File: src/rtl/fan_ctrl_sched.sv
// Smart-fan controller: target selection, duty slewing, kick-start, stall trip, telemetry.
// Optional FAN_AUTO_HYST_EN adds a 2 degC hysteresis on the auto-curve temperature.
module fan_ctrl_sched #(
    parameter int CLK_FREQ   = 50_000_000,
    parameter int RAMP_CYC   = 50_000,
    parameter int KICK_CYC   = 25_000_000,
    parameter int STALL_SEC  = 3,
    parameter int T_LOW      = 30,
    parameter int T_HIGH     = 70,
    parameter int DUTY_SLOPE = 6,
    parameter int DUTY_MIN   = 64
) (
    input  logic        sys_clk,
    input  logic        sys_rst,
    input  logic        cmd_valid,
    input  logic [12:0] cmd_data,
    input  logic [7:0]  temp_data,
    input  logic [15:0] rpm,
    output logic [7:0]  duty,
    output logic        fault,
    output logic        tele_req,
    input  logic        tele_ack,
    output logic [23:0] tele_data
);

    localparam int TW = $clog2(CLK_FREQ);
    localparam int KW = $clog2(KICK_CYC + 1);
    localparam int RW = $clog2(RAMP_CYC + 1);
    localparam int SW = $clog2(STALL_SEC + 1);

    typedef enum logic [2:0] {
        IDLE, KICK, RAMP, RUN, FLT
    } state_t;

    state_t         state_q, state_d;
    logic           mode_q, mode_d;
    logic [7:0]     setpt_q, setpt_d;
    logic [7:0]     duty_q, duty_d;
    logic           fault_q, fault_d;
    logic           req_q, req_d;
    logic [23:0]    tdata_q, tdata_d;
    logic [TW-1:0]  tick_cnt_q, tick_cnt_d;
    logic [KW-1:0]  kick_cnt_q, kick_cnt_d;
    logic [RW-1:0]  ramp_cnt_q, ramp_cnt_d;
    logic [SW-1:0]  stall_cnt_q, stall_cnt_d;

    logic           tick;
    logic [7:0]     temp_use;
    logic [15:0]    prod;
    logic [7:0]     raw;
    logic [7:0]     target;
    logic           unused_bits;

    assign unused_bits = ^cmd_data[3:0];
    assign tick = (tick_cnt_q == TW'(CLK_FREQ - 1));

`ifdef FAN_AUTO_HYST_EN
    logic [7:0] teff_q, teff_d;
    logic [7:0] tdiff;

    assign tdiff = (temp_data >= teff_q) ? temp_data - teff_q
                                         : teff_q - temp_data;
    assign temp_use = teff_q;

    // Entering auto mode snaps to the live temperature.
    always_comb begin
        teff_d = teff_q;
        if (cmd_valid && !cmd_data[12] && mode_q)
            teff_d = temp_data;
        else if (tdiff >= 8'd2)
            teff_d = temp_data;
    end

    always_ff @(posedge sys_clk) begin
        if (sys_rst) teff_q <= '0;
        else         teff_q <= teff_d;
    end
`else
    assign temp_use = temp_data;
`endif

    always_comb begin
        prod = 16'(temp_use - 8'(T_LOW)) * 16'(DUTY_SLOPE);
        raw  = '0;
        if (mode_q)
            raw = setpt_q;
        else if (temp_use < 8'(T_LOW))
            raw = '0;
        else if (temp_use >= 8'(T_HIGH))
            raw = 8'hFF;
        else if (prod > 16'd255)
            raw = 8'hFF;
        else
            raw = prod[7:0];
        if (raw == 8'd0)
            target = '0;
        else if (raw < 8'(DUTY_MIN))
            target = 8'(DUTY_MIN);
        else
            target = raw;
    end

    always_comb begin
        state_d     = state_q;
        mode_d      = mode_q;
        setpt_d     = setpt_q;
        duty_d      = duty_q;
        fault_d     = fault_q;
        req_d       = req_q;
        tdata_d     = tdata_q;
        kick_cnt_d  = kick_cnt_q;
        ramp_cnt_d  = ramp_cnt_q;
        stall_cnt_d = stall_cnt_q;
        tick_cnt_d  = tick ? '0 : tick_cnt_q + TW'(1);

        if (cmd_valid) begin
            mode_d  = cmd_data[12];
            setpt_d = cmd_data[11:4];
        end

        // An ack completing a frame wins over a coincident tick.
        if (req_q) begin
            if (tele_ack) req_d = 1'b0;
        end else if (tick) begin
            req_d   = 1'b1;
            tdata_d = {duty_q, rpm};
        end

        if (state_q == RAMP || state_q == RUN) begin
            if (tick && duty_q != 8'd0)
                stall_cnt_d = (rpm == 16'd0) ? stall_cnt_q + SW'(1) : '0;
        end else begin
            stall_cnt_d = '0;
        end

        unique case (state_q)
            IDLE: begin
                duty_d = '0;
                if (target != 8'd0) begin
                    state_d    = KICK;
                    duty_d     = 8'hFF;
                    kick_cnt_d = '0;
                end
            end
            KICK: begin
                duty_d = 8'hFF;
                if (target == 8'd0 || kick_cnt_q == KW'(KICK_CYC - 1)) begin
                    state_d    = RAMP;
                    kick_cnt_d = '0;
                    ramp_cnt_d = '0;
                end else begin
                    kick_cnt_d = kick_cnt_q + KW'(1);
                end
            end
            RAMP: begin
                if (duty_q == target) begin
                    state_d    = (target == 8'd0) ? IDLE : RUN;
                    ramp_cnt_d = '0;
                end else if (ramp_cnt_q == RW'(RAMP_CYC - 1)) begin
                    ramp_cnt_d = '0;
                    duty_d     = (duty_q < target) ? duty_q + 8'd1
                                                   : duty_q - 8'd1;
                end else begin
                    ramp_cnt_d = ramp_cnt_q + RW'(1);
                end
            end
            RUN: begin
                if (target != duty_q) begin
                    state_d    = RAMP;
                    ramp_cnt_d = '0;
                end
            end
            FLT: begin
                duty_d  = '0;
                fault_d = 1'b1;
                if (cmd_valid) begin
                    state_d = IDLE;
                    fault_d = 1'b0;
                end
            end
            default: state_d = IDLE;
        endcase

        // Stall trip overrides everything, including a coincident command.
        if (stall_cnt_d == SW'(STALL_SEC)) begin
            state_d     = FLT;
            duty_d      = '0;
            fault_d     = 1'b1;
            stall_cnt_d = '0;
        end
    end

    always_ff @(posedge sys_clk) begin
        if (sys_rst) begin
            state_q     <= IDLE;
            mode_q      <= 1'b0;
            setpt_q     <= '0;
            duty_q      <= '0;
            fault_q     <= 1'b0;
            req_q       <= 1'b0;
            tdata_q     <= '0;
            tick_cnt_q  <= '0;
            kick_cnt_q  <= '0;
            ramp_cnt_q  <= '0;
            stall_cnt_q <= '0;
        end else begin
            state_q     <= state_d;
            mode_q      <= mode_d;
            setpt_q     <= setpt_d;
            duty_q      <= duty_d;
            fault_q     <= fault_d;
            req_q       <= req_d;
            tdata_q     <= tdata_d;
            tick_cnt_q  <= tick_cnt_d;
            kick_cnt_q  <= kick_cnt_d;
            ramp_cnt_q  <= ramp_cnt_d;
            stall_cnt_q <= stall_cnt_d;
        end
    end

    assign duty      = duty_q;
    assign fault     = fault_q;
    assign tele_req  = req_q;
    assign tele_data = tdata_q;

endmodule
File: config.mk
export PLATFORM = asap7
export DESIGN_NAME = fan_ctrl_sched
export DESIGN_NICKNAME = d
export VERILOG_FILES = /design/src/rtl/fan_ctrl_sched.sv
export SDC_FILE = /design/constraint.sdc
export NUM_CORES = 1
export LEC_CHECK = 0
export ABC_AREA = 1
export BUFFER_PORTS_ARGS = -buffer_cell BUFx2_ASAP7_75t_R
export CAP_MARGIN = 5
export CORE_MARGIN = 1.2
export CORE_UTILIZATION = 55
export CORNER = WC
export CTS_CLUSTER_DIAMETER = 30
export DETAILED_ROUTE_END_ITERATION = 7
export GPL_TIMING_DRIVEN = 0
export HOLD_SLACK_MARGIN = 15.0
export PLACE_DENSITY = 0.77
export SLEW_MARGIN = 20
export SYNTH_ARGS = -nofsm -noshare
export SYNTH_HDL_FRONTEND = slang
export SYNTH_SLANG_ARGS = --single-unit
export TNS_END_PERCENT = 1
File: constraint.sdc
# times in ps, capacitances in fF
create_clock -name sys_clk -period 2100 [get_ports sys_clk]
set_input_delay 210 -clock sys_clk [delete_from_list [all_inputs] [get_ports sys_clk]]
set_output_delay 210 -clock sys_clk [all_outputs]
set_load 1 [all_outputs]
== After elaboration in Yosys (flattened, before gate mapping) ==
Index checks and enable logic that the tools add are counted.

* $add $sub $neg: 7
* $mul: 1
* Magnitude comparators: 5
* Equal/unequal tests: 22
* Muxes and demuxes: 36
* Bitwise operators: 1
* Reduce and logical (&&, ||, !) cells: 21

{| class="wikitable"
|+ Operator list
! cell !! count
|-
| $mux 8 || 10
|-
| $mux 16 || 4
|-
| $mux 25 || 2
|-
| $pmux 25 s2 || 1
|-
| $pmux 16 s3 || 1
|-
| $pmux 8 s4 || 1
|-
| $add 26x1->26 const B || 1
|-
| $eq 26x26->1 const B || 1
|-
| $add 25x1->25 const B || 1
|-
| $eq 25x25->1 const B || 1
|-
| $mux 3 || 6
|-
| $add 16x1->16 const B || 1
|-
| $eq 16x16->1 const B || 1
|-
| $gt 16x8->1 const B || 1
|-
| $logic_not 16->1 || 1
|-
| $logic_not 8->1 || 2
|-
| $mul 16x2->15 const B || 1
|-
| $reduce_bool 8->1 || 2
|-
| $pmux 3 s5 || 1
|-
| $reduce_and 5->1 || 2
|-
| $ne 3x3->1 const B || 3
|-
| $sub 8x5->9 const B || 1
|-
| $add 8x1->8 const B || 1
|-
| $eq 8x8->1 || 1
|-
| 26 further kinds || 46
|}

* Register bits after elaboration: 115
* Output and inout port bits: 34
* Logic and storage cells: 105

== Longest topological paths before layout ==
Gate-level depths: netlist of the first run.

* Depth in word-level cells: 15
* Mapped depth: 25

== Worst setup path after synthesis of the first run ==
No wires, ideal clock.

* Kind: input to register
* Start: input temp_data[4]
* End: register duty_q[4] (netlist: duty[4])
* Arrival: 888.7 ps
* Slack: 1181.3 ps
* Cell stages on the path: 24
* Buffers on the path: 1
* Cell sequence: INVx1 > AND3x1 > NAND2x1 > NAND2x2 > INVx1 > AO21x1 > INVx1 > OA21x2 > INVx3 > AOI21x1 > NAND2x2 > NAND2x1 > NOR2x1 > NAND2x1 > OAI21x1 > BUFx6f > FAx1 > INVx1 > NAND2x1 > NOR2x1 > AOI21x1 > OR2x2 > NAND2x1 > AOI21x1

* Longest elaborated chain between the ends: 15

{| class="wikitable"
|+ RTL lines
! what !! RTL line !! source
|-
| start: declaration || 17 || <nowiki>input logic [7:0] temp_data,</nowiki>
|-
| $sub 8x5->9 || 83 || <nowiki>prod = 16'(temp_use - 8'(T_LOW)) * 16'(DUTY_SLOPE);</nowiki>
|-
| $mul 16x2->15 || 83 ||
|-
| $gt 16x8->1 || 91 || <nowiki>else if (prod > 16'd255)</nowiki>
|-
| $mux 8 || 91 ||
|-
| $mux 8 || 89 || <nowiki>else if (temp_use >= 8'(T_HIGH))</nowiki>
|-
| $mux 8 (*) || 87 || <nowiki>else if (temp_use < 8'(T_LOW))</nowiki>
|-
| $mux 8 (*) || 85 || <nowiki>if (mode_q)</nowiki>
|-
| $lt 8x7->1 || 97 || <nowiki>else if (raw < 8'(DUTY_MIN))</nowiki>
|-
| $mux 8 || 97 ||
|-
| $mux 8 (*) || 95 || <nowiki>if (raw == 8'd0)</nowiki>
|-
| $lt 8x8->1 || 161 || <nowiki>duty_d = (duty_q < target) ? duty_q + 8'd1</nowiki>
|-
| $mux 8 || 161 ||
|-
| $mux 8 || 159 || <nowiki>end else if (ramp_cnt_q == RW'(RAMP_CYC - 1)) begin</nowiki>
|-
| $mux 8 || 156 || <nowiki>if (duty_q == target) begin</nowiki>
|-
| $pmux 8 s4 || 136 || <nowiki>unique case (state_q)</nowiki>
|-
| end signal: assignment || 210 || <nowiki>duty_q <= duty_d;</nowiki>
|-
| end: declaration || 38 || <nowiki>logic [7:0] duty_q, duty_d;</nowiki>
|}

Every way passes the cells marked *; elsewhere a longest branch is shown, timed or not. The select of a mux whose other input is x is not followed.
A chain may end at the register's enable or synchronous reset.

== Worst setup path in the final report of the first run ==
* Start: input temp_data[4]
* End: register ramp_cnt_q[2]

* Longest elaborated chain between the ends: 14

{| class="wikitable"
|+ RTL lines
! what !! RTL line !! source
|-
| $sub 8x5->9 || 83 ||
|-
| $mul 16x2->15 || 83 ||
|-
| $gt 16x8->1 || 91 ||
|-
| $mux 8 || 91 ||
|-
| $mux 8 || 89 ||
|-
| $mux 8 (*) || 87 ||
|-
| $mux 8 (*) || 85 ||
|-
| $lt 8x7->1 || 97 ||
|-
| $mux 8 || 97 ||
|-
| $mux 8 (*) || 95 ||
|-
| $logic_not 8->1 || 147 || <nowiki>if (target == 8'd0 || kick_cnt_q == KW'(KICK_CYC - 1)) begin</nowiki>
|-
| $logic_or 1x1->1 || 147 ||
|-
| $ne 2x2->1 (no line) || -- ||
|-
| $reduce_and 3->1 (no line) || -- ||
|-
| end signal: assignment || 216 || <nowiki>ramp_cnt_q <= ramp_cnt_d;</nowiki>
|-
| end: declaration || 44 || <nowiki>logic [RW-1:0] ramp_cnt_q, ramp_cnt_d;</nowiki>
|}

Every way passes the cells marked *; elsewhere a longest branch is shown, timed or not.

==> metrics.csv, run 1 <==
metric;value;unit
status;complete, no violations;
reg2reg_setup_slack;1233;ps
area_delta_synth_final;13.86;%
power_per_cell_area;1626;mW/mm^2
synth_area_per_cell;0.1153;um^2
detailroute.via_count;7015;
yosys_most_used_dff;DFFHQNx1_ASAP7_75t_R;
worst_path_largest_cell_delay;61;ps
postLayoutCoreUtil;63.95;%
floorplan_die_height;15.85;um
setup_tns;0;ps
hp-class;reg2reg;
maxCapViolations;0;
layout.nets;991;
drc_errors;0;
worst-path-max-fanout;6;
dieArea;251.2;um^2
clock_skew;7.715;ps
grt_overflow_total;0;
startpoint_type;primary input;
final_cell_count_no_fill;1060;
holdBufCountCts;0;
drtAntennaViolNets;0;
detail_route.vias_per_cell;6.618;
drt_wirelength;1.679;mm
cts_buffers;17;
grt.m2_usage;20.14;%
critPathCaptureType;flop;
cts_tree;built;
clkLatencyLatePin;123;ps
ioPinCount;75;
placed_cells;1028;
globalRoute.busiestLayer;M2;
rsz_0062_raised_after_global_routing;false;
number_of_cells_produced_by_synthesis;863;
grt_pass1_wl;2.851;mm
count_of_warnings_emitted_by_yosys;1;
setup-violations-final;0;
post_cts.resized_instances;0;
cell_type_group_with_the_largest_total_delay_on_the_critical_path;simple AND/OR/NAND/NOR gates;
yosys_register_bits;115;
leakagePower;1466;nW
timing_worst_slew_pin_value;131.2;ps
synth-async-reset-ratio;0;%
worst_hold_slack;78.58;ps
final_max_slew_violation_count;0;
initial_standard_cell_utilization_of_the_core;56.16;%
grt_use_m3;16.50;%
fin_crit_sh;42.33;%
pin_count_of_the_biggest_net_entering_global_routing;17;
fp.coreArea;177.2;um^2
chipWidth;15.85;um
routedWlPerCell;1.584;um
cts.sinks;115;
grt_use_m4;2.376;%
slew_headroom;58.99;%
cts-root-to-sink-buffers;2;
antenna_cells;0;
clk_transition_reported_paths;21;ps
final_hold_viol_count;0;
yosysUniqueCellTypes;35;
critical_path_buf_inv_count;9;
postSynthNetCount;905;
firstDrtPassIters;3;
portBuffers;67;
drtIter0Drc;91;
first_global_vias;6595;
critPathMostFrequentCell;INVx1_ASAP7_75t_R;
chain_of_cells_forming_the_critical_path;BUFx2 > INVx1 > AND3x1 > NAND2x1 > NAND2x2 > INVx1 > AO21x1 > INVx1 > OA21x2 > INVx3 > AOI21x1 > NAND2x2 > NAND2x1 > NOR2x1 > NAND2x1 > INVx1 > NAND2x1 > AND3x2 > INVx1 > AO21x2 > INVx3 > OA211x2 > BUFx3;
placement_rows;49;
clk_root_buffer_cell;BUFx4_ASAP7_75t_R;
synth-seq-area-share;33.70;%
place.gp.congestion;0.5556;
finalWorstPathRequiredPeriod;889.0;ps
final_layout_size_suffix_gt1_share;31.08;%
type_of_the_worst_setup_path;in2reg;
crit_slowest_cell;AND3x2_ASAP7_75t_R;
synth_area;99.51;um^2
fmaxAchievable;1125;MHz
postCtsSetupBuffers;0;
clock_tree.htree_level_count;4;
track_usage;8.496;%
worst_ir_drop_vdd;0.0005860;V
arrival_time_worst_endpoint;982;ps
timing.critical_path.required;2193;ps
hpwl;1.303;mm
[metrics by stage]
stage	worst slack (ps)	cell area (um^2)	power, mW
after floorplan	1181	99.51	0.1105
final	1211	113.3	0.1842
after global routing	1178	113.3	0.1901
after detailed placement	1089	107.3	0.1192
after CTS	1213	113.3	0.1850
after global placement	1091	107.3	0.1189
[flip-flops by register name, summed over array words and instances, names as in the netlist, 2 cells and up]
signal / count
tick_cnt_q: 26
ramp_cnt_q: 16
setpt_q: 8
state_q: 3
kick_cnt_q: 25
tele_data: 24
stall_cnt_q: 2
duty: 8
[cells in the mapped netlist, types with 18 or more instances]
| master | count | area (um^2) |
|---|---|---|
| BUFx2_ASAP7_75t_R | 47 | 3.426 |
| AND2x2_ASAP7_75t_R | 38 | 3.324 |
| DFFHQNx1_ASAP7_75t_R | 115 | 33.53 |
| AND3x1_ASAP7_75t_R | 60 | 5.249 |
| XOR2x2_ASAP7_75t_R | 18 | 2.887 |
| NAND2x1_ASAP7_75t_R | 98 | 8.573 |
| OA21x2_ASAP7_75t_R | 37 | 3.776 |
| AOI21x1_ASAP7_75t_R | 37 | 4.316 |
| OAI21x1_ASAP7_75t_R | 24 | 2.799 |
| INVx1_ASAP7_75t_R | 153 | 6.692 |
| OA211x2_ASAP7_75t_R | 31 | 3.616 |
| AO21x1_ASAP7_75t_R | 44 | 3.849 |
| NOR2x1_ASAP7_75t_R | 65 | 5.686 |
[area by class of cell]
type | instances | area [um^2]
Buffer | 53 | 4.126
Clock buffer | 22 | 5.088
Clock inverter | 10 | 0.9623
Fill cell | 1000 | 63.88
Inverter | 159 | 7.071
Multi-Input combinational cell | 536 | 54.78
Sequential cell | 115 | 33.53
Tap cell | 98 | 2.858
Timing Repair Buffer | 67 | 4.884
[worst paths after layout]
kind	startpoint	endpoint	cells after the start
min reg2reg	ramp_cnt_q[4]$_SDFFE_PP0P_	ramp_cnt_q[4]$_SDFFE_PP0P_	1
min	ramp_cnt_q[4]$_SDFFE_PP0P_	ramp_cnt_q[4]$_SDFFE_PP0P_	1
max	temp_data[4]	ramp_cnt_q[2]$_SDFFE_PP0P_	23
max reg2reg	mode_q$_SDFFE_PP0P_	ramp_cnt_q[2]$_SDFFE_PP0P_	22
[where the power goes]
part,internal [mW],leakage [nW],switching (mW)
registers,0.0558,297,0.00281
clock network,0.0427,124,0.0239
logic,0.0220,1040,0.0355
total,0.121,1470,0.0622
[cells by family after synthesis]
family | synth area share, %
buf+inv | 11.25
fa+ha+maj | 0.2051
xor+xnor | 3.897
simple gates | 29.70
compound gates | 21.25
flops | 33.70
[per-layer routing]
layer  vias up  wire length, um
M1        2945                -
M2        3743              718
M3         273              779
M4          54              132
M5           0               49
M6           0                0
M7           -                0
[cell usage in the layout (no fill, tap or decap), drive strengths merged, types with 9 or more instances in the layout]
master / instances
AND2: 38
AND3: 61
AND4: 9
AO21: 45
AOI21: 37
BUF: 142
DFFHQN: 115
INV: 169
NAND2: 102
NOR2: 65
OA21: 37
OA211: 31
OAI21: 24
OR3: 14
XOR2: 20
[worst reg2reg max path, delay by kind of cell (launching register included)]
kind                   cells  stage delay (ps)
AND/OR/NAND/NOR            7              237
flip-flops                 1               98
AO/OA/AOI/OAI              6              272
buffers and inverters      9              238
(Power assumes the default switching activity.)
==> run 2: changes to the inputs <==
- clock period: 2100 -> 820 ps (I/O delays scaled with it)
==> metrics.csv, run 2 (synthesized netlist as in run 1, its figures left out) <==
metric;value;unit
chipWidth;15.85;um
worst-path-max-fanout;6;
portBuffers;67;
clkLatencyLatePin;123;ps
reg2reg_setup_slack;31;ps
firstDrtPassIters;3;
worst_hold_slack;21.79;ps
net-switching-power;0.1602;mW
placement_rows;49;
drtIter0Drc;107;
arrival_time_worst_endpoint;890;ps
timing.critical_path.to;ramp_cnt_q[2]$_SDFFE_PP0P_;
leakagePower;1496;nW
slew_headroom;58.37;%
worst_ir_drop_vdd;0.001506;V
largest_register_ff_count;26;
timing_worst_slew_pin_value;133.2;ps
combPwrFrac;32.1;%
setup-violations-final;0;
fin_crit_sh;96.24;%
clk_transition_reported_paths;22;ps
m4_wirelength;128;um
clock_tree.htree_level_count;4;
dp_area;107.3;um^2
timing.critical_path.required;921;ps
detailroute.via_count;7080;
startpoint_type;flop;
pin_count_of_the_biggest_net_entering_global_routing;17;
post-route-cell-area;115.1;um^2
routedWlPerCell;1.578;um
clk_root_buffer_cell;BUFx4_ASAP7_75t_R;
critPathMostFrequentCell;INVx1_ASAP7_75t_R;
hp-class;in2reg;
clock_skew;7.742;ps
type_of_the_worst_setup_path;reg2reg;
cts.sinks;115;
worst_r2r_path_depth;22;
grt_pass1_wl;2.881;mm
clock_power_share;36.1;%
detail_route.vias_per_cell;6.537;
drt_wirelength;1.709;mm
layout.nets;1014;
cell_type_group_with_the_largest_total_delay_on_the_critical_path;compound AO/OA/AOI/OAI gates;
grt_overflow_total;0;
rr_endpoint;ramp_cnt_q[2]$_SDFFE_PP0P_;
power_per_cell_area;4106;mW/mm^2
cts_buffers;17;
drc_errors;0;
cts-root-to-sink-buffers;2;
number_of_stages_on_the_worst_setup_path;22;
finalWorstPathRequiredPeriod;789.1;ps
final_max_slew_violation_count;0;
first_global_vias;6655;
place.gp.congestion;0.5556;
chain_of_cells_forming_the_critical_path;INVx3 > AO21x1 > INVx1 > NAND2x2 > INVx2 > AO21x1 > INVx1 > OA21x2 > INVx3 > AOI21x1 > NAND2x2 > NAND2x1 > NOR2x1 > NAND2x1 > INVx1 > NAND2x1 > AND3x2 > INVx1 > AO21x2 > INVx3 > OA211x2 > BUFx3;
power_switching_share;33.89;%
initial_standard_cell_utilization_of_the_core;56.16;%
worstReg2RegStart;mode_q$_SDFFE_PP0P_;
drtAntennaViolNets;0;
status;complete, no violations;
wl_m2;726;um
mostFrequentLayoutCells;INVx1_ASAP7_75t_R, BUFx2_ASAP7_75t_R, DFFHQNx1_ASAP7_75t_R;
startpoint;mode_q$_SDFFE_PP0P_;
postLayoutCoreUtil;64.96;%
maxCapViolations;0;
final_hold_viol_count;0;
floorplan_die_height;15.85;um
wl_m3;804;um
power.sequential.fraction;31.8;%
area_delta_synth_final;15.66;%
internal_power;0.3110;mW
fmaxAchievable;1267;MHz
hpwl;1.303;mm
ioPinCount;75;
dieArea;251.2;um^2
layout_commonest_cell;INVx1_ASAP7_75t_R;
final_layout_size_suffix_gt1_share;32.79;%
worst_path_largest_cell_delay;90;ps
antenna_cells;0;
max_flop_register;tick_cnt_q;
fp.coreArea;177.2;um^2
crit_slowest_cell;DFFHQNx1_ASAP7_75t_R;
critical_path_buf_inv_count;9;
cts_tree;built;
track_usage;8.593;%
critPathCaptureType;flop;
==> run 2: worst min-delay path: cells and delay by family <==
kind,cells,cell delay (ps)
AOI/OAI and AO/OA,1,34
buffers and inverters,2,49
==> run 2: power groups by stage <==
stage                     logic (mW)  registers [mW]  clock network [mW]
final                          0.152           0.150               0.171
after floorplan                0.127           0.154                   0
after global placement         0.148           0.155                   0
after detailed placement       0.148           0.155                   0
after CTS                      0.150           0.150               0.172
after global routing           0.160           0.151               0.177
==> run 2: per-stage QoR <==
stage / total power, mW / std cells / setup TNS (ps) / setup slack, ps
2_1_floorplan: 0.2811 / 863 / 0 / 17.95
3_3_place_gp: 0.3025 / 1028 / -517.0 / -60.94
3_5_place_dp: 0.3033 / 1028 / -597.9 / -63.13
4_1_cts: 0.4726 / 1074 / 0 / 9.586
5_1_grt: 0.4878 / 1083 / -3.118 / -2.113
6_report: 0.4726 / 1083 / 0 / 30.86
==> run 2: worst min-delay path by stage <==
stage / startpoint / to / slack [ps] / depth (start not counted)
2_1_floorplan: kick_cnt_q[2]$_SDFFE_PP0P_ / kick_cnt_q[2]$_SDFFE_PP0P_ / 76 / 1
3_3_place_gp: kick_cnt_q[2]$_SDFFE_PP0P_ / kick_cnt_q[2]$_SDFFE_PP0P_ / 78 / 1
3_5_place_dp: ramp_cnt_q[4]$_SDFFE_PP0P_ / ramp_cnt_q[4]$_SDFFE_PP0P_ / 79 / 1
4_1_cts: cmd_data[7] / setpt_q[3]$_SDFFE_PP0P_ / 18 / 3
5_1_grt: cmd_data[12] / mode_q$_SDFFE_PP0P_ / 16 / 3
6_report: cmd_data[12] / mode_q$_SDFFE_PP0P_ / 22 / 3
==> run 2: what timing repair did <==
item | CTS | global route
resized for setup | 1 | 1
endpoints found under the hold margin | 11 | 0
pin swaps | 0 | 2
endpoints found under the setup margin | 12 | 5
hold buffers | 10 | 0
setup buffers | 4 | 9
==> run 2: cell type report <==
| type | instances | area, um^2 |
|---|---|---|
| flip-flops and latches | 115 | 33.53 |
| repair buffers | 90 | 6.648 |
| plain buffers | 53 | 4.126 |
| multi-input cells | 536 | 54.78 |
| well taps | 98 | 2.858 |
| fillers | 987 | 62.08 |
| clock buffers | 22 | 5.088 |
| inverters | 159 | 7.100 |
| clock inverters | 10 | 0.9623 |
==> run 2: layer usage <==
metal,GRT usage [%],up-vias,part of all wire [%]
M2,20.20,3781,42
M1,-,2992,-
M7,0,-,0
M6,0,0,0
M4,2.361,54,7.5
M5,2.343,0,2.9
M3,16.89,253,47
==> run 3: changes to the inputs <==
- CORE_MARGIN: 1.2 -> unset
==> metrics.csv, run 3 (synthesized netlist as in run 1, its figures left out) <==
metric;value;unit
clock_skew;7.837;ps
final_layout_size_suffix_gt1_share;32.86;%
status;complete, no violations;
hp-class;in2reg;
worstReg2RegStart;mode_q$_SDFFE_PP0P_;
critPathMostFrequentCell;AOI21x1_ASAP7_75t_R;
layout_commonest_cell;INVx1_ASAP7_75t_R;
slew_headroom;56.81;%
layout.nets;1015;
chipWidth;15.45;um
cts.sinks;115;
worst_r2r_path_depth;22;
routedWlPerCell;1.554;um
detail_route.vias_per_cell;6.523;
antenna_cells;0;
worst_hold_slack;23.99;ps
final_hold_viol_count;0;
clock_power_share;34.3;%
chain_of_cells_forming_the_critical_path;INVx3 > AO21x1 > INVx1 > NAND2x2 > INVx2 > AO21x1 > AOI21x1 > AOI21x1 > BUFx2 > OAI21x1 > NOR2x1 > NAND2x1 > OAI21x1 > BUFx6f > FAx1 > INVx1 > NAND2x1 > NOR2x1 > AOI21x1 > OR2x2 > NAND2x1 > AOI21x1;
place.gp.congestion;0.5493;
ioPinCount;75;
internal_power;0.3063;mW
leakagePower;1485;nW
worst-path-max-fanout;10;
timing.critical_path.required;916;ps
final.setup.worst_slack;31.56;ps
grt_pass1_wl;2.859;mm
drtAntennaViolNets;0;
combPwrFrac;32.9;%
cts-root-to-sink-buffers;2;
power_per_cell_area;4013;mW/mm^2
portBuffers;67;
drc_errors;0;
crit_slowest_cell;DFFHQNx1_ASAP7_75t_R;
grt_overflow_total;0;
dieArea;238.7;um^2
firstDrtPassIters;2;
timing_worst_slew_pin_value;138.2;ps
cts_buffers;17;
globalRoute.busiestLayer;M2;
clock_tree.htree_level_count;4;
critPathCaptureType;flop;
wl_m3;776;um
fp.coreArea;177.2;um^2
mostFrequentLayoutCells;INVx1_ASAP7_75t_R, BUFx2_ASAP7_75t_R, DFFHQNx1_ASAP7_75t_R;
pin_count_of_the_biggest_net_entering_global_routing;17;
track_usage;8.877;%
cts_tree;built;
power.sequential.fraction;32.7;%
type_of_the_worst_setup_path;reg2reg;
clk_root_buffer_cell;BUFx4_ASAP7_75t_R;
rr_endpoint;duty[4]$_SDFFE_PP0P_;
initial_standard_cell_utilization_of_the_core;56.16;%
fmaxAchievable;1268;MHz
finalWorstPathRequiredPeriod;788.4;ps
setup-violations-final;0;
worst_ir_drop_vdd;0.001585;V
startpoint;mode_q$_SDFFE_PP0P_;
grt_use_m4;2.413;%
floorplan_die_height;15.45;um
postLayoutCoreUtil;64.75;%
totalPowerFinal;0.4604;mW
clk_transition_reported_paths;20;ps
timing.critical_path.to;duty[4]$_SDFFE_PP0P_;
drtIter0Drc;70;
m4_wirelength;117;um
max_flop_register;tick_cnt_q;
net-switching-power;0.1526;mW
startpoint_type;flop;
reg2reg_setup_slack;32;ps
worst_path_largest_cell_delay;90;ps
detailroute.via_count;7071;
clkLatencyLatePin;122;ps
largest_register_ff_count;26;
power_switching_share;33.14;%
min_path_cells;3;
cell_type_group_with_the_largest_total_delay_on_the_critical_path;compound AO/OA/AOI/OAI gates;
placement_rows;49;
fin_crit_sh;96.15;%
arrival_time_worst_endpoint;885;ps
hpwl;1.267;mm
area_delta_synth_final;15.28;%
grt.m2_usage;22.17;%
placement.setup.worst_slack;-62.00;ps
wl_m2;744;um
first_global_vias;6532;
critical_path_buf_inv_count;6;
drt_wirelength;1.684;mm
grt_use_m3;16.35;%
number_of_stages_on_the_worst_setup_path;22;
maxCapViolations;0;
setup_tns;0;ps
final_max_slew_violation_count;0;
## run 3: layout make-up
class | count | area, um^2
sequential | 115 | 33.53
timing repair buffer | 91 | 6.721
tap | 98 | 2.858
inverter | 159 | 7.100
fill | 969 | 62.46
clock buffer | 28 | 5.278
buffer | 53 | 4.126
multi-input combinational | 536 | 54.78
clock inverter | 4 | 0.3208
## run 3: how the worst min path moves through the flow
stage	end	slack (ps)	from
2_1_floorplan	kick_cnt_q[2]$_SDFFE_PP0P_	76	kick_cnt_q[2]$_SDFFE_PP0P_
3_3_place_gp	ramp_cnt_q[4]$_SDFFE_PP0P_	78	ramp_cnt_q[4]$_SDFFE_PP0P_
3_5_place_dp	kick_cnt_q[2]$_SDFFE_PP0P_	78	kick_cnt_q[2]$_SDFFE_PP0P_
4_1_cts	setpt_q[3]$_SDFFE_PP0P_	19	cmd_data[7]
5_1_grt	setpt_q[3]$_SDFFE_PP0P_	17	cmd_data[7]
6_report	setpt_q[7]$_SDFFE_PP0P_	24	cmd_data[11]
## run 3: metrics by stage
step	instances	cell area [um^2]
2_1_floorplan	863	99.51
3_3_place_gp	1028	107.3
3_5_place_dp	1028	107.3
4_1_cts	1075	114.0
5_1_grt	1084	114.7
6_report	1084	114.7
## run 3: repair_timing
item,CTS,global route
hold buffers,10,0
gates cloned,0,0
setup endpoints to repair,12,5
hold endpoints to repair,11,0
setup buffers,5,9
pin swaps,0,2
gates resized for setup,1,1
## run 3: worst register-to-register path: cells and delay by family (launching register included)
kind | cells | stage delay (ps)
simple gates | 7 | 194
compound gates | 8 | 270
fa+ha+maj | 1 | 35
buf+inv | 6 | 175
flops | 1 | 90
## run 3: power by group through the flow
stage	Sequential [mW]	Clock, mW	Combinational [mW]
2_1_floorplan	0.154	0	0.127
3_3_place_gp	0.155	0	0.148
3_5_place_dp	0.155	0	0.148
4_1_cts	0.151	0.160	0.150
5_1_grt	0.151	0.164	0.160
6_report	0.151	0.158	0.152
## run 3: routing by layer
| layer | vias up | share of wire, % |
|---|---|---|
| M1 | 2994 | - |
| M2 | 3755 | 44 |
| M3 | 273 | 46 |
| M4 | 49 | 6.9 |
| M5 | 0 | 2.6 |
| M6 | 0 | 0 |
| M7 | - | 0 |
